===== src/rtl/hsid_band_streamer_if.sv =====
// Bundles the SRAM read ports and the band-pack output of the HSID band streamer.
// Master side drives read strobes/addresses and band packs; slave side returns read data.
// Read data is expected one cycle after the strobe; the band-pack side carries no ready.
interface hsid_band_streamer_if #(
    parameter int WORD_WIDTH        = 32,
    parameter int HSP_BANDS_WIDTH   = 8,
    parameter int HSP_LIBRARY_WIDTH = 6
);
    logic                                        pixel_rd_en;
    logic [HSP_BANDS_WIDTH-2:0]                  pixel_rd_addr;
    logic [WORD_WIDTH-1:0]                       pixel_rd_data;
    logic                                        lib_rd_en;
    logic [HSP_LIBRARY_WIDTH+HSP_BANDS_WIDTH-2:0] lib_rd_addr;
    logic [WORD_WIDTH-1:0]                       lib_rd_data;
    logic [WORD_WIDTH-1:0]                       band_pack_a;
    logic [WORD_WIDTH-1:0]                       band_pack_b;
    logic                                        band_pack_valid;
    logic                                        band_pack_start;
    logic                                        band_pack_last;
    logic [HSP_LIBRARY_WIDTH-1:0]                vctr_ref;

    modport master (
        output pixel_rd_en, pixel_rd_addr, lib_rd_en, lib_rd_addr,
        input  pixel_rd_data, lib_rd_data,
        output band_pack_a, band_pack_b, band_pack_valid, band_pack_start,
        output band_pack_last, vctr_ref
    );

    modport slave (
        input  pixel_rd_en, pixel_rd_addr, lib_rd_en, lib_rd_addr,
        output pixel_rd_data, lib_rd_data,
        input  band_pack_a, band_pack_b, band_pack_valid, band_pack_start,
        input  band_pack_last, vctr_ref
    );
endinterface


===== src/rtl/hsid_band_streamer.sv =====
// Streams pixel word + every library vector word as band packs, one pack per cycle.
// Latency: pack valid 2 cycles after its SRAM read; done 1 cycle after the final pack.
// Backpressure: none; a pass emits L*W back-to-back packs, clear aborts and flushes.
module hsid_band_streamer #(
    parameter int WORD_WIDTH        = 32,
    parameter int DATA_WIDTH        = 16,
    parameter int HSP_BANDS_WIDTH   = 8,
    parameter int HSP_LIBRARY_WIDTH = 6
) (
    input  logic                         clk,
    input  logic                         rst_n,
    input  logic                         clear,
    input  logic                         start,
    input  logic [HSP_BANDS_WIDTH-1:0]   hsi_bands,
    input  logic [HSP_LIBRARY_WIDTH-1:0] hsi_library_size,
    hsid_band_streamer_if.master         bus,
    output logic                         busy,
    output logic                         done
);
    localparam int AW = HSP_LIBRARY_WIDTH + HSP_BANDS_WIDTH - 1;
    localparam logic [HSP_BANDS_WIDTH-1:0]   ONE_B = 1;
    localparam logic [HSP_LIBRARY_WIDTH-1:0] ONE_L = 1;

    typedef enum logic [1:0] {S_IDLE, S_STREAM, S_DRAIN, S_FIN} state_t;

    state_t                         state_q, state_d;
    logic [HSP_BANDS_WIDTH-2:0]     w_q, w_d;
    logic [HSP_LIBRARY_WIDTH-1:0]   ref_q, ref_d;
    logic [AW-1:0]                  base_q, base_d;
    logic [HSP_BANDS_WIDTH-1:0]     words_q, words_d;
    logic [HSP_LIBRARY_WIDTH-1:0]   lib_q, lib_d;
    logic                           odd_q, odd_d;
    logic                           drain_q, drain_d;
    // sideband stage 1 (aligned with SRAM output)
    logic                           s1_vld_q, s1_vld_d;
    logic                           s1_start_q, s1_start_d;
    logic                           s1_last_q, s1_last_d;
    logic                           s1_pad_q, s1_pad_d;
    logic [HSP_LIBRARY_WIDTH-1:0]   s1_ref_q, s1_ref_d;
    // stage 2: registered band pack
    logic [WORD_WIDTH-1:0]          pk_a_q, pk_a_d, pk_b_q, pk_b_d;
    logic                           pk_vld_q, pk_vld_d;
    logic                           pk_start_q, pk_start_d;
    logic                           pk_last_q, pk_last_d;
    logic [HSP_LIBRARY_WIDTH-1:0]   pk_ref_q, pk_ref_d;

    logic [HSP_BANDS_WIDTH:0]       bands_p1;
    logic                           last_w;

    assign bands_p1 = {1'b0, hsi_bands} + {{HSP_BANDS_WIDTH{1'b0}}, 1'b1};
    assign last_w   = ({1'b0, w_q} == (words_q - ONE_B));

    // Read strobes/addresses follow the FSM; counters sit at zero outside a pass.
    assign bus.pixel_rd_en     = (state_q == S_STREAM);
    assign bus.lib_rd_en       = (state_q == S_STREAM);
    assign bus.pixel_rd_addr   = w_q;
    assign bus.lib_rd_addr     = base_q + {{HSP_LIBRARY_WIDTH{1'b0}}, w_q};
    assign bus.band_pack_a     = pk_a_q;
    assign bus.band_pack_b     = pk_b_q;
    assign bus.band_pack_valid = pk_vld_q;
    assign bus.band_pack_start = pk_start_q;
    assign bus.band_pack_last  = pk_last_q;
    assign bus.vctr_ref        = pk_ref_q;
    assign busy                = (state_q == S_STREAM) || (state_q == S_DRAIN);
    assign done                = (state_q == S_FIN);

    // Next-state, address walk, sideband pipeline and pack formatting.
    always_comb begin
        state_d    = state_q;
        w_d        = w_q;
        ref_d      = ref_q;
        base_d     = base_q;
        words_d    = words_q;
        lib_d      = lib_q;
        odd_d      = odd_q;
        drain_d    = drain_q;
        s1_vld_d   = 1'b0;
        s1_start_d = 1'b0;
        s1_last_d  = 1'b0;
        s1_pad_d   = 1'b0;
        s1_ref_d   = '0;

        case (state_q)
            S_IDLE: begin
                if (start) begin
                    if (hsi_bands != '0 && hsi_library_size != '0) begin
                        state_d = S_STREAM;
                        words_d = bands_p1[HSP_BANDS_WIDTH:1];
                        lib_d   = hsi_library_size;
                        odd_d   = hsi_bands[0];
                        w_d     = '0;
                        ref_d   = '0;
                        base_d  = '0;
                    end else begin
                        // empty pass: acknowledge with done only
                        state_d = S_FIN;
                    end
                end
            end
            S_STREAM: begin
                s1_vld_d   = 1'b1;
                s1_start_d = (w_q == '0);
                s1_last_d  = last_w;
                s1_pad_d   = odd_q & last_w;
                s1_ref_d   = ref_q;
                if (last_w) begin
                    w_d = '0;
                    if (ref_q == (lib_q - ONE_L)) begin
                        state_d = S_DRAIN;
                        drain_d = 1'b0;
                        ref_d   = '0;
                        base_d  = '0;
                    end else begin
                        ref_d  = ref_q + ONE_L;
                        base_d = base_q + {{(HSP_LIBRARY_WIDTH-1){1'b0}}, words_q};
                    end
                end else begin
                    w_d = w_q + 1'b1;
                end
            end
            S_DRAIN: begin
                drain_d = ~drain_q;
                if (drain_q) state_d = S_FIN;
            end
            S_FIN: state_d = S_IDLE;
            default: state_d = S_IDLE;
        endcase

        pk_vld_d   = s1_vld_q;
        pk_start_d = s1_vld_q & s1_start_q;
        pk_last_d  = s1_vld_q & s1_last_q;
        pk_ref_d   = s1_vld_q ? s1_ref_q : '0;
        pk_a_d     = '0;
        pk_b_d     = '0;
        if (s1_vld_q) begin
            pk_a_d = bus.pixel_rd_data;
            pk_b_d = bus.lib_rd_data;
            // odd band count: the missing band in the last word reads as zero
            if (s1_pad_q) begin
                pk_a_d[WORD_WIDTH-1:DATA_WIDTH] = '0;
                pk_b_d[WORD_WIDTH-1:DATA_WIDTH] = '0;
            end
        end

        if (clear) begin
            state_d    = S_IDLE;
            w_d        = '0;
            ref_d      = '0;
            base_d     = '0;
            drain_d    = 1'b0;
            s1_vld_d   = 1'b0;
            s1_start_d = 1'b0;
            s1_last_d  = 1'b0;
            s1_pad_d   = 1'b0;
            s1_ref_d   = '0;
            pk_vld_d   = 1'b0;
            pk_start_d = 1'b0;
            pk_last_d  = 1'b0;
            pk_ref_d   = '0;
            pk_a_d     = '0;
            pk_b_d     = '0;
        end
    end

    // State and pipeline registers with synchronous active-low reset.
    always_ff @(posedge clk) begin
        if (!rst_n) begin
            state_q    <= S_IDLE;
            w_q        <= '0;
            ref_q      <= '0;
            base_q     <= '0;
            words_q    <= '0;
            lib_q      <= '0;
            odd_q      <= 1'b0;
            drain_q    <= 1'b0;
            s1_vld_q   <= 1'b0;
            s1_start_q <= 1'b0;
            s1_last_q  <= 1'b0;
            s1_pad_q   <= 1'b0;
            s1_ref_q   <= '0;
            pk_a_q     <= '0;
            pk_b_q     <= '0;
            pk_vld_q   <= 1'b0;
            pk_start_q <= 1'b0;
            pk_last_q  <= 1'b0;
            pk_ref_q   <= '0;
        end else begin
            state_q    <= state_d;
            w_q        <= w_d;
            ref_q      <= ref_d;
            base_q     <= base_d;
            words_q    <= words_d;
            lib_q      <= lib_d;
            odd_q      <= odd_d;
            drain_q    <= drain_d;
            s1_vld_q   <= s1_vld_d;
            s1_start_q <= s1_start_d;
            s1_last_q  <= s1_last_d;
            s1_pad_q   <= s1_pad_d;
            s1_ref_q   <= s1_ref_d;
            pk_a_q     <= pk_a_d;
            pk_b_q     <= pk_b_d;
            pk_vld_q   <= pk_vld_d;
            pk_start_q <= pk_start_d;
            pk_last_q  <= pk_last_d;
            pk_ref_q   <= pk_ref_d;
        end
    end
endmodule


===== src/flat_wrapper.sv =====
// flat-port wrapper written by rule: the top's interface ports become plain ports
module hsid_band_streamer_flat 
#(
    parameter int WORD_WIDTH        = 32,
    parameter int DATA_WIDTH        = 16,
    parameter int HSP_BANDS_WIDTH   = 8,
    parameter int HSP_LIBRARY_WIDTH = 6
)
  (clk, rst_n, clear, start, hsi_bands, hsi_library_size, busy, done, bus_pixel_rd_en, bus_pixel_rd_addr, bus_lib_rd_en, bus_lib_rd_addr, bus_pixel_rd_data, bus_lib_rd_data, bus_band_pack_a, bus_band_pack_b, bus_band_pack_valid, bus_band_pack_start, bus_band_pack_last, bus_vctr_ref);
  hsid_band_streamer_if #(.WORD_WIDTH(WORD_WIDTH), .HSP_BANDS_WIDTH(HSP_BANDS_WIDTH), .HSP_LIBRARY_WIDTH(HSP_LIBRARY_WIDTH)) bus_i ();
  input  logic clk;
  input  logic rst_n;
  input  logic clear;
  input  logic start;
  input  logic [HSP_BANDS_WIDTH-1:0] hsi_bands;
  input  logic [HSP_LIBRARY_WIDTH-1:0] hsi_library_size;
  output logic busy;
  output logic done;
  output wire logic [$bits(bus_i.pixel_rd_en)-1:0] bus_pixel_rd_en;
  output wire logic [$bits(bus_i.pixel_rd_addr)-1:0] bus_pixel_rd_addr;
  output wire logic [$bits(bus_i.lib_rd_en)-1:0] bus_lib_rd_en;
  output wire logic [$bits(bus_i.lib_rd_addr)-1:0] bus_lib_rd_addr;
  input wire logic [$bits(bus_i.pixel_rd_data)-1:0] bus_pixel_rd_data;
  input wire logic [$bits(bus_i.lib_rd_data)-1:0] bus_lib_rd_data;
  output wire logic [$bits(bus_i.band_pack_a)-1:0] bus_band_pack_a;
  output wire logic [$bits(bus_i.band_pack_b)-1:0] bus_band_pack_b;
  output wire logic [$bits(bus_i.band_pack_valid)-1:0] bus_band_pack_valid;
  output wire logic [$bits(bus_i.band_pack_start)-1:0] bus_band_pack_start;
  output wire logic [$bits(bus_i.band_pack_last)-1:0] bus_band_pack_last;
  output wire logic [$bits(bus_i.vctr_ref)-1:0] bus_vctr_ref;
  assign bus_pixel_rd_en = bus_i.pixel_rd_en;
  assign bus_pixel_rd_addr = bus_i.pixel_rd_addr;
  assign bus_lib_rd_en = bus_i.lib_rd_en;
  assign bus_lib_rd_addr = bus_i.lib_rd_addr;
  assign bus_i.pixel_rd_data = bus_pixel_rd_data;
  assign bus_i.lib_rd_data = bus_lib_rd_data;
  assign bus_band_pack_a = bus_i.band_pack_a;
  assign bus_band_pack_b = bus_i.band_pack_b;
  assign bus_band_pack_valid = bus_i.band_pack_valid;
  assign bus_band_pack_start = bus_i.band_pack_start;
  assign bus_band_pack_last = bus_i.band_pack_last;
  assign bus_vctr_ref = bus_i.vctr_ref;
  hsid_band_streamer #(.WORD_WIDTH(WORD_WIDTH), .DATA_WIDTH(DATA_WIDTH), .HSP_BANDS_WIDTH(HSP_BANDS_WIDTH), .HSP_LIBRARY_WIDTH(HSP_LIBRARY_WIDTH)) u_core (.clk(clk), .rst_n(rst_n), .clear(clear), .start(start), .hsi_bands(hsi_bands), .hsi_library_size(hsi_library_size), .bus(bus_i), .busy(busy), .done(done));
endmodule

===== config.mk =====
export PLATFORM = asap7
export DESIGN_NAME = hsid_band_streamer_flat
export DESIGN_NICKNAME = d
export VERILOG_FILES = /design/src/rtl/hsid_band_streamer_if.sv /design/src/rtl/hsid_band_streamer.sv /design/src/flat_wrapper.sv
export SDC_FILE = /design/constraint.sdc
export NUM_CORES = 1
export LEC_CHECK = 0
export BUFFER_PORTS_ARGS = -buffer_cell BUFx4_ASAP7_75t_R
export CORE_UTILIZATION = 59
export CORNER = BC
export CTS_BUF_LIST = BUFx8_ASAP7_75t_R
export CTS_CLUSTER_SIZE = 24
export DETAILED_ROUTE_END_ITERATION = 8
export PLACE_DENSITY_LB_ADDON = 0.05
export SLEW_MARGIN = 25
export SYNTH_ARGS = -nofsm -noshare
export SYNTH_HDL_FRONTEND = slang
export SYNTH_SLANG_ARGS = --single-unit

===== constraint.sdc =====
# times in ps, capacitances in fF
create_clock -name clk -period 560 [get_ports clk]
set_input_delay 0 -clock clk [delete_from_list [all_inputs] [get_ports clk]]
set_output_delay 0 -clock clk [all_outputs]
set_load 1 [all_outputs]

# ---- Word level (Yosys, flattened, before mapping)
# Index checks and enable logic that the tools add are counted.
dict set report word_totals {
  out_inout_bits 97
  reg_bits 127
  inputBits 82
  wordCells 86
}
dict set report classes {
  n_addsub 7
  n_reduce_logical 17
  eq_ne 10
  muxes 24
  bitwise 7
}
# operator count
set op_table {}
lappend op_table {{$mux W13} 4}
lappend op_table {{$pmux W13 S2} 1}
lappend op_table {{$mux W6} 4}
lappend op_table {{$mux W7} 3}
lappend op_table {{$pmux W7 S2} 1}
lappend op_table {{$add A13 B7 Y13} 1}
lappend op_table {{$add A13 B8 Y13} 1}
lappend op_table {{$pmux W6 S2} 1}
lappend op_table {{$mux W2} 5}
lappend op_table {{$add A8 B1 Y9 const B} 1}
lappend op_table {{$reduce_and A3 Y1} 3}
lappend op_table {{$eq A7 B8 Y1} 1}
lappend op_table {{$ne A2 B1 Y1 const B} 4}
lappend op_table {{$pmux W2 S4} 1}
lappend op_table {{$reduce_and A4 Y1} 2}
lappend op_table {{$reduce_bool A8 Y1} 1}
lappend op_table {{$sub A8 B1 Y8 const B} 1}
lappend op_table {{$add A7 B1 Y7 const B} 1}
lappend op_table {{$logic_not A7 Y1} 1}
lappend op_table {{$add A6 B1 Y6 const B} 1}
lappend op_table {{$eq A6 B6 Y1} 1}
lappend op_table {{$reduce_bool A6 Y1} 1}
lappend op_table {{$reduce_or A3 Y1} 2}
lappend op_table {{$sub A6 B1 Y6 const B} 1}
lappend op_table {{other kinds (13)} 22}

# ---- Depth between registers and ports, before layout
# Gate-level depths: netlist of run 1.
dict set report logic_depth {
  depth_word 5
  mapped_depth 13
  depth_no_buf 13
}

# ---- Worst setup path before layout of run 1
# Ideal clock, no wire load.
dict set report synth_path {
  kind {reg-to-output}
  startpoint {register u_core.w_q[0] (netlist: u_core.bus.pixel_rd_addr[0])}
  endpoint {output port bus_lib_rd_addr[12]}
  arrival_time_ps 309.7
  n_path_buf 0
  t_required_ps 560.0
  stages_incl_launch_ff 14
  slack_ps 250.3
  path_cell_list {DFFHQNx1 -> OR2x2 -> INVx1 -> FAx1 -> MAJx2 -> MAJx2 -> MAJx2 -> MAJx2 -> INVx1 -> FAx1 -> OR3x1 -> OR2x2 -> OR3x1 -> XOR2x2}
}
dict set report synth_between {
  elab_chain_cells 1
}
# element line_no
set synth_rtl {}
lappend synth_rtl {{start, declared} hsid_band_streamer.sv:27} ;# logic [HSP_BANDS_WIDTH-2:0] w_q, w_d;
lappend synth_rtl {{start signal, assigned} hsid_band_streamer.sv:189} ;# w_q <= w_d;
lappend synth_rtl {{$add A13 B7 Y13} hsid_band_streamer.sv:57} ;# assign bus.lib_rd_addr = base_q + {{HSP_LIBRARY_WIDTH{1'b0}}, w_q};
lappend synth_rtl {{end, declared} flat_wrapper.sv:22} ;# output wire logic [$bits(bus_i.lib_rd_addr)-1:0] bus_lib_rd_addr;
# Every way passes these cells.

# ---- Worst setup path after layout of run 1
# Ends and elaborated chain as after synthesis.

==> results of run 1 <==
what timing repair did:
item,CTS,global route
endpoints found under the hold margin,84,24
hold buffers,180,35
setup buffers,0,0
resized for setup,0,0
stage by stage:
stage / cell area [sq um] / worst slack [ps] / total power, W / hold slack, ps / instances
floorplan: 85.63 / 250.3 / 0.0004212 / 0.008376 / 640
global placement: 103.1 / 224.1 / 0.0004448 / 17.62 / 865
detailed placement: 103.1 / 221.5 / 0.0004458 / 17.77 / 865
CTS: 120.9 / 170.2 / 0.0007739 / -29.85 / 1077
global route: 123.4 / 156.6 / 0.0007969 / 1.628 / 1112
finish: 123.4 / 170.2 / 0.0007842 / 2.101 / 1112
registers in the layout (all words and copies together) (netlist names), 2 cells and up:
name,cells
u_core.s1_ref_q,6
u_core.words_q,8
u_core.base_q,13
u_core.ref_q,6
u_core.bus.vctr_ref,6
u_core.lib_q,6
u_core.state_q,2
u_core.bus.band_pack_a,32
u_core.bus.band_pack_b,32
u_core.bus.pixel_rd_addr,7
worst min-delay path, stage by stage:
cell and delay [ps]:
BUFx4 16, XNOR2x2 16, NAND2x1 5, OA211x2 23
routing by layer:
metal / part of all wire / vias to the layer above / GRT usage
M6: 0 / 0 / 0
M7: 0 / - / 0
M2: 0.32 / 3822 / 0.2544
M5: 0.055 / 0 / 0.05428
M1: - / 2813 / -
M4: 0.10 / 152 / 0.04290
M3: 0.52 / 542 / 0.2928
cell usage after synthesis:
| library cell | instances | share of area |
|---|---|---|
| DFFHQNx1 | 127 | 0.43 |
| INVx1 | 112 | 0.057 |
| AND3x1 | 57 | 0.058 |
| AND2x2 | 48 | 0.049 |
| BUFx2 | 35 | 0.030 |
| XNOR2x2 | 25 | 0.047 |
| OA21x2 | 24 | 0.029 |
| OA211x2 | 23 | 0.031 |
| NAND2x1 | 21 | 0.021 |
| NOR2x1 | 17 | 0.017 |
| XOR2x2 | 17 | 0.032 |
| MAJx2 | 16 | 0.025 |
| AND4x1 | 14 | 0.017 |
| OR3x1 | 13 | 0.013 |
| AOI21x1 | 12 | 0.016 |
| OR2x2 | 10 | 0.010 |
| AO21x1 | 8 | 0.0082 |
| AOI211x1 | 8 | 0.016 |
| OAI21x1 | 8 | 0.011 |
| OR4x1 | 6 | 0.0072 |
| AO221x1 | 5 | 0.0085 |
| AND5x1 | 4 | 0.0054 |
| FAx1 | 4 | 0.0095 |
| BUFx3 | 3 | 0.0031 |
| BUFx6f | 3 | 0.0051 |
| AND5x2 | 2 | 0.0068 |
| AO211x2 | 2 | 0.0054 |
| AOI221x1 | 2 | 0.0048 |
| INVx2 | 2 | 0.0014 |
| NOR3x1 | 2 | 0.0037 |
| OA22x2 | 2 | 0.0034 |
| OA31x2 | 2 | 0.0051 |
| AO21x2 | 1 | 0.0012 |
| AO22x1 | 1 | 0.0015 |
| BUFx4f | 1 | 0.0014 |
| OA221x2 | 1 | 0.0027 |
| OAI22x1 | 1 | 0.0017 |
| OR5x1 | 1 | 0.0014 |
worst paths after layout:
| kind | start | endpoint | slack [ps] | cells past startpoint |
|---|---|---|---|---|
| worst min register to register | u_core.s1_ref_q[4] | u_core.bus.vctr_ref[4] | 33 | 1 |
| worst max register to register | u_core.state_q[0] | u_core.bus.pixel_rd_addr[5] | 258 | 7 |
| worst max-delay path | u_core.bus.pixel_rd_addr[0] | bus_lib_rd_addr[12] | 170 | 14 |
| worst min-delay path | hsi_bands[7] | u_core.words_q[6] | 2 | 4 |
power groups by stage:
stage	clock [W]	sequential, W	combinational [W]
after floorplan	0	0.000362	0.0000592
after global placement	0	0.000366	0.0000785
after detailed placement	0	0.000366	0.0000794
after CTS	0.000320	0.000356	0.0000985
after global routing	0.000332	0.000356	0.000109
final	0.000323	0.000356	0.000106
kinds of logic after synthesis:
family          share of synthesized area
fa+ha+maj                         0.03405
simple gates                       0.2108
xor+xnor                          0.07867
compound gates                     0.1461
buf+inv                           0.09791
flops                              0.4325
cell type report:
class | count | area, sq um
clock buffer | 18 | 3.149
clock inverter | 14 | 1.545
fill | 501 | 18.97
inverter | 114 | 5.016
multi-input combinational | 357 | 40.21
sequential | 127 | 37.03
tap | 88 | 2.566
timing repair buffer | 394 | 33.93
==> flow_summary_export.csv, run 1 <==
group,metric,value,unit
run_status,outcome,"finished clean",
setup_path,path_common_cell,"MAJx2",
setup_path,critPathKind,"reg2out",
synthesis,ys_seq_elements,127,
detailed_routing,wirelength,2244,um
clock_tree,cts_made_buffers,17,
hold_path,hold_class,"in2reg",
pwr,seq_power_share,0.454,
cells_and_area,drive_above_1_share,0.5869,
clock_tree,clk_pin_slew,14,ps
grt,grt_pass1_wl,3313,um
floorplan,die_area,197.3,sq um
pwr,p_sw,0.0002101,W
placed_design,portBuffers,178,
cells_and_area,nets,1097,
synthesis,syn_area_per_cell,0.1338,sq um
cells_and_area,syn_to_final_growth,44.17,%
pwr,p_clk_frac,0.411,
setup_path,slowest_stage,"DFFHQNx1",
sta,fin_crit_sh,0.6960,
synthesis,netlist_area,85.63,sq um
floorplan,initial_core_util,0.6012,
detailed_routing,route.detailed.drc,0,
placed_design,gp_congestion,0.5494,
cells_and_area,layout_common_cells,"BUFx2, BUFx4, DFFHQNx1",
sta,rsz0062_at_grt,"no",
floorplan,core_area,142.4,sq um
synthesis,synth_cells,640,
pwr,combinationalPowerShare,0.135,
setup_path,cp.required,560,ps
sta,fin_tns_setup,0,ps
floorplan,fp.dieH,14.05,um
detailed_routing,m4_length,230,um
clock_tree,htree_num_levels,4,
clock_tree,clockRootBuffer,"BUFx8",
sta,finalSetupViolCount,0,
synthesis,seq_area_frac_synth,0.4325,
detailed_routing,via_count,7329,
synthesis,ys_warn_count,1,
placed_design,hpwl,1283,um
detailed_routing,dr.first_iter.drc_count,160,
cells_and_area,postLayoutCoreUtil,0.8668,
flow_run,cap_violations,0,
detailed_routing,vias_per_cell,6.591,
sta,relSlewSlack,0.4625,
detailed_routing,wl_per_cell,2.018,um
synthesis,synth_cell_types,38,
sta,period_minus_slack,389.8,ps
grt,first_global_vias,6854,
floorplan,io-pin-count,179,
clock_tree,clock-sinks,127,
clock_tree,cts_tree,"built",
detailed_routing,drt-m2-wl,712,um
setup_path,critPathTopFamily,"adder cells",
pwr,power_leakage,83.53,nW
setup_path,crit_path_max_incr_delay,51,ps
synthesis,syn-num-nets,726,
floorplan,num_rows,44,
grt,grt-ovfl-total,0,
sta,clock_skew,3.026,ps
setup_path,worstPathCellList,"OR2x2 -> INVx1 -> FAx1 -> MAJx2 -> MAJx2 -> MAJx2 -> MAJx2 -> INVx1 -> FAx1 -> OR3x1 -> OR2x2 -> OR3x1 -> XOR2x2 -> BUFx4",
sta,hold_viol_final,0,
detailed_routing,ant_nets,0,
setup_path,crit_arrival,390,ps
detailed_routing,wl_m3,1178,um
cells_and_area,layout_commonest_cell,"BUFx2",
detailed_routing,first_pass_iters,4,
floorplan,die_w,14.05,um
grt,track_usage,0.1330,
pwr,p_sw_frac,0.2679,
sta,fmax,2.566,GHz
setup_path,cp_max_fo,6,
clock_tree,insertion_delay,48,ps
setup_path,endpoint_kind,"output port",
sta,worst_pin_slew,172.0,ps
clock_tree,clock_path_buffers,2,
pwr,p_int,0.0005741,W
cells_and_area,diodes,0,
setup_path,critPathLaunchType,"register",
grt,grt_max_degree,66,
setup_path,critPathBufInv,3,
pwr,peakVddDrop,2.435,mV
pwr,power_density,6353,nW/um^2
sta,slew_violations,0,
(Power assumes the default switching activity.)
==> run 2: changes to the inputs <==
- ABC_AREA: not set -> 1
- CORE_UTILIZATION: 59 -> 56
- clock period: 560 -> 383 ps (I/O delays scaled with it)
==> flow_summary_export.csv, run 2 <==
group,metric,value,unit
run_status,outcome,"finished clean",
clock_tree,cts_made_buffers,17,
setup_path,critPathLaunchType,"register",
cells_and_area,diodes,0,
floorplan,num_rows,48,
hold_path,min_from,"hsi_bands[4]",
detailed_routing,wl_m3,1361,um
setup_path,cp.required,383,ps
detailed_routing,via_count,8135,
sta,clock_skew,5.820,ps
placed_design,post_dp_cell_area,115.5,sq um
floorplan,core_area,170.1,sq um
placed_design,hpwl,1561,um
synthesis,syn-num-nets,886,
synthesis,seq_area_frac_synth,0.3804,
flow_run,cap_violations,0,
synthesis,async_reset_ff_frac,0,
setup_path,slowest_stage,"DFFHQNx1",
sta,worst_pin_slew,188.8,ps
grt,m3_usage,0.3041,
cells_and_area,layout_common_cells,"BUFx2, BUFx4, INVx1",
detailed_routing,m4_length,205,um
setup_path,reg2reg_slack,97,ps
sta,relSlewSlack,0.4099,
setup_path,cp_max_fo,7,
synthesis,synth.top_cell.area_share,0.3804,
synthesis,ys_warn_count,1,
hold_path,worstHoldPathCells,4,
synthesis,ys_seq_elements,127,
grt,m2_usage,0.2353,
setup_path,endpoint_kind,"output port",
detailed_routing,vias_per_cell,6.301,
hold_path,holdPathEnd,"u_core.words_q[3]",
detailed_routing,wl_per_cell,1.908,um
sta,fin_crit_sh,0.9319,
placed_design,dp_slack,80.54,ps
detailed_routing,first_pass_iters,4,
detailed_routing,route.detailed.drc,0,
grt,grt_busiest_layer,"M3",
clock_tree,cts_setup_buffers,0,
hold_path,hold_class,"in2reg",
setup_path,worstReg2RegStart,"u_core.s1_vld_q",
synthesis,synth_cells,800,
synthesis,synth_cell_types,29,
floorplan,fp.dieH,15.19,um
setup_path,reg2reg_depth,5,
cells_and_area,nets,1269,
floorplan,die_area,230.6,sq um
clock_tree,cts_tree,"built",
detailed_routing,drt-m2-wl,762,um
detailed_routing,wirelength,2463,um
cells_and_area,syn_to_final_growth,40.70,%
sta,fmax,2.802,GHz
detailed_routing,ant_nets,0,
grt,track_usage,0.1309,
grt,first_global_vias,8167,
sta,finalSetupViolCount,0,
clock_tree,clockRootBuffer,"BUFx8",
cells_and_area,drive_above_1_share,0.4561,
placed_design,portBuffers,178,
grt,grt_pass1_wl,3821,um
clock_tree,htree_num_levels,4,
sta,hold_viol_final,0,
placed_design,gp_congestion,0.5690,
clock_tree,clk_pin_slew,14,ps
setup_path,crit_arrival,357,ps
synthesis,syn_area_per_cell,0.1217,sq um
setup_path,crit_path_max_incr_delay,58,ps
pwr,peakVddDrop,3.724,mV
sta,slew_violations,0,
setup_path,critPathKind,"reg2out",
sta,period_minus_slack,356.9,ps
cells_and_area,layout_commonest_cell,"BUFx2",
pwr,power_leakage,90.46,nW
synthesis,yosysMostFrequentCell,"INVx1",
setup_path,worstPathCellList,"NOR2x1 -> FAx1 -> INVx1 -> AO221x1 -> OA21x2 -> AO21x1 -> OA21x2 -> FAx1 -> NOR2x1 -> AND2x2 -> AO21x1 -> AND2x2 -> BUFx4",
setup_path,worst_r2r_endpoint,"u_core.bus.band_pack_last",
sta,fin_tns_setup,0,ps
clock_tree,clock_path_buffers,2,
floorplan,io-pin-count,179,
grt,grt_max_degree,44,
synthesis,netlist_area,97.37,sq um
synthesis,synthTopCellsByCount,"INVx1, DFFHQNx1, NOR2x1",
cells_and_area,finalInstanceArea,137.0,sq um
synthesis,synth_top_area_cell,"DFFHQNx1",
pwr,power_density,8802,nW/um^2
clock_tree,clock-sinks,127,
cells_and_area,postLayoutCoreUtil,0.8056,
floorplan,die_w,15.19,um
sta,rsz0062_at_grt,"no",
grt,grt-ovfl-total,0,
synthesis,synth_area_leaders,"DFFHQNx1, NOR2x1, AND3x1, INVx1, XOR2x2",
setup_path,worstSetupStartpoint,"u_core.bus.pixel_rd_addr[0]",
detailed_routing,dr.first_iter.drc_count,116,
grt,m4_usage,0.03726,
synthesis,synthFlopType,"DFFHQNx1",
floorplan,initial_core_util,0.5725,
clock_tree,insertion_delay,50,ps
sta,worst_slack,26.09,ps
run 2: changes by cell type after synthesis, moves of 24 or more:
cell and delta:
NOR2x1 +74, NAND2x1 +49, AND3x1 +24, AND2x2 -31, AOI21x1 +32, OAI21x1 +35, INVx1 +45
run 2: cells by family (layout without fill, tap and decap cells):
group                      count (synthesis)  count (layout)  share of synthesized area
adders and majority gates                  4               4                   0.008386
buffers and inverters                    202             597                     0.1054
and+or+nand+nor                          282             282                     0.2665
DFF                                      127             127                     0.3804
AOI/OAI and AO/OA                        134             134                     0.1553
xor gates and xnor gates                  51              51                    0.08401
run 2: how the worst max path moves through the flow:
stage	end	slack, ps	cells past startpoint
2_1_floorplan	bus_lib_rd_addr[11]	116	12
3_3_place_gp	bus_lib_rd_addr[11]	86	13
3_5_place_dp	bus_lib_rd_addr[11]	81	13
4_1_cts	bus_lib_rd_addr[11]	29	13
5_1_grt	bus_lib_rd_addr[11]	14	13
6_report	bus_lib_rd_addr[11]	26	13
run 2: through the flow:
stage,hold slack (ps),power (W),std cells
finish,1.051,0.001206,1291
global route,0.6722,0.001229,1291
CTS,-10.19,0.001199,1283
detailed placement,18.37,0.0007184,1036
global placement,18.23,0.0007163,1036
floorplan,0.5492,0.0006755,800
run 2: repair_timing:
action | 4_1_cts | 5_1_grt
resized for setup | 0 | 0
hold buffers | 216 | 8
endpoints found under the setup margin | 0 | 0
endpoints found under the hold margin | 80 | 8
run 2: final cells by class:
type	count	area, sq um
clock buffers	17	2.974
clock inverters	14	2.172
inverters	158	6.926
well taps	96	2.799
repair buffers	408	35.02
fillers	695	33.07
multi-input cells	471	50.07
flip-flops and latches	127	37.03
run 2: layer usage:
metal | up-vias | part of all wire
M1 | 3217 | -
M2 | 4244 | 0.31
M3 | 516 | 0.55
M4 | 154 | 0.083
M5 | 2 | 0.052
M6 | 2 | 0
M7 | - | 0.0016
run 2: where the power goes:
group          total (W)  internal (W)  switching, W
combinational   0.000222      0.000113      0.000109
clock           0.000462      0.000226      0.000236
sequential      0.000522      0.000510     0.0000118
run 2: worst max-delay path, delay by kind of cell, from the launching register on:
| family | cells | cell delay [ps] |
|---|---|---|
| fa+ha+maj | 2 | 47 |
| buf+inv | 2 | 30 |
| compound gates | 5 | 83 |
| simple gates | 4 | 89 |
| flops | 1 | 58 |
==> run 3: changes to the inputs <==
- CELL_PAD_IN_SITES_DETAIL_PLACEMENT: not set -> 0
- CELL_PAD_IN_SITES_GLOBAL_PLACEMENT: not set -> 1
- CORE_UTILIZATION: 56 -> 43
==> flow_summary_export.csv, run 3 (synthesis gave the netlist of run 2 again) <==
group,metric,value,unit
setup_path,critPathKind,"reg2out",
pwr,p_clk_frac,0.382,
setup_path,crit_path_max_incr_delay,57,ps
clock_tree,clock-sinks,127,
detailed_routing,wirelength,2245,um
clock_tree,cts_tree,"built",
sta,fin_crit_sh,0.9170,
sta,fmax,2.847,GHz
cells_and_area,diodes,0,
floorplan,core_area,222.9,sq um
floorplan,io-pin-count,179,
clock_tree,hold_buffers,218,
pwr,p_sw_frac,0.2924,
pwr,power_density,8761,nW/um^2
grt,grt_pass1_wl,3571,um
clock_tree,htree_num_levels,4,
cells_and_area,syn_to_final_growth,40.69,%
clock_tree,cts_resized,0,
grt,m2_usage,0.2239,
sta,slew_violations,0,
hold_path,min_from,"hsi_bands[2]",
pwr,p_int,0.0008490,W
cells_and_area,nets,1271,
clock_tree,cts_made_buffers,17,
pwr,power_leakage,90.63,nW
clock_tree,clock_path_buffers,2,
grt,m3_usage,0.1875,
sta,worst_pin_slew,159.3,ps
pwr,peakVddDrop,2.881,mV
setup_path,cp.required,383,ps
sta,hold_viol_final,0,
setup_path,crit_arrival,351,ps
floorplan,die_area,290.6,sq um
grt,first_global_vias,7565,
cells_and_area,layout_commonest_cell,"BUFx2",
grt,track_usage,0.09513,
run_status,outcome,"finished clean",
placed_design,portBuffers,178,
setup_path,critPathLaunchType,"register",
floorplan,die_w,17.05,um
clock_tree,cts_setup_buffers,0,
hold_path,hold_class,"in2reg",
pwr,p_sw,0.0003509,W
placed_design,dp_cells,1050,
setup_path,worstSetupStartpoint,"u_core.bus.pixel_rd_addr[0]",
detailed_routing,via_count,7714,
sta,relSlewSlack,0.5023,
setup_path,worstReg2RegStart,"u_core.state_q[1]",
floorplan,initial_core_util,0.4368,
clock_tree,insertion_delay,49,ps
cells_and_area,n_fill_cell,1170,
pwr,seq_power_share,0.435,
grt,grt_max_degree,44,
clock_tree,clockRootBuffer,"BUFx8",
setup_path,endpoint_kind,"output port",
sta,finalSetupViolCount,0,
sta,rsz0062_at_grt,"no",
grt,m4_usage,0.03000,
floorplan,fp.dieH,17.05,um
floorplan,num_rows,55,
sta,clock_skew,4.618,ps
setup_path,cp_max_fo,7,
cells_and_area,drive_above_1_share,0.4566,
pwr,combinationalPowerShare,0.183,
placed_design,gp_congestion,0.5429,
grt,grt_busiest_layer,"M2",
placed_design,hpwl,1587,um
sta,fin_tns_setup,0,ps
sta,period_minus_slack,351.2,ps
cells_and_area,finalInstanceArea,137.0,sq um
detailed_routing,vias_per_cell,5.898,
setup_path,slowest_stage,"DFFHQNx1",
detailed_routing,dr.first_iter.drc_count,84,
detailed_routing,wl_per_cell,1.716,um
cells_and_area,instances_no_fill,1308,
grt,grt-ovfl-total,0,
detailed_routing,ant_nets,0,
clock_tree,clk_pin_slew,12,ps
flow_run,cap_violations,0,
setup_path,worstPathCellList,"NOR2x1 -> FAx1 -> INVx1 -> AO221x1 -> OA21x2 -> AO21x1 -> OA21x2 -> FAx1 -> NOR2x1 -> AND2x2 -> AO21x1 -> AND2x2 -> BUFx4",
cells_and_area,layout_common_cells,"BUFx2, BUFx4, INVx1",
detailed_routing,route.detailed.drc,0,
detailed_routing,first_pass_iters,4,
placed_design,post_dp_cell_area,115.9,sq um
[run 3: power by group through the flow]
| stage | clock (W) | combinational, W | sequential [W] |
|---|---|---|---|
| detailed placement | 0 | 0.000180 | 0.000538 |
| CTS | 0.000464 | 0.000218 | 0.000522 |
| global route | 0.000479 | 0.000229 | 0.000522 |
| finish | 0.000458 | 0.000219 | 0.000522 |
| global placement | 0 | 0.000179 | 0.000538 |
| floorplan | 0 | 0.000144 | 0.000531 |
[run 3: stage by stage]
step	power [W]	util	hold WS (ps)	setup WS (ps)
after floorplan	0.0006755	-	0.5492	116.3
after global placement	0.0007174	0.5200	18.21	83.72
after detailed placement	0.0007184	0.5200	18.37	83.58
after CTS	0.001203	0.6118	-10.64	29.71
after global routing	0.001230	0.6145	0.005974	20.54
final	0.001200	0.6145	0.8281	31.77
[run 3: layout make-up]
type	instances	area, sq um	share of cell area
clock buffers	17	2.974	0.02171
clock inverters	15	1.604	0.01171
inverters	158	6.926	0.05056
multi-input cells	471	50.07	0.3655
flip-flops and latches	127	37.03	0.2704
well taps	110	3.208	0.02342
repair buffers	410	35.17	0.2567
[run 3: metal layers]
metal  wire (um)  vias to the layer above  part of all wire
M7             0                        -                 0
M6             0                        0                 0
M5            62                        0             0.028
M4           202                       93             0.090
M3          1058                      351              0.47
M2           921                     4048              0.41
M1             -                     3222                 -
[run 3: worst max-delay path, delay by kind of cell (launching register included)]
family	cells	cell delay (ps)
AO/OA/AOI/OAI	5	83
adder cells (fa/ha/maj)	2	44
buffers and inverters	2	31
flip-flops	1	57
AND/OR/NAND/NOR	4	87
[run 3: final timing paths]
| kind | end | slack [ps] | cells after the start |
|---|---|---|---|
| max | bus_lib_rd_addr[11] | 32 | 13 |
| min | u_core.words_q[1] | 0.8 | 4 |
| max reg2reg | u_core.bus.pixel_rd_addr[3] | 105 | 8 |
| min reg2reg | u_core.bus.vctr_ref[1] | 31 | 1 |
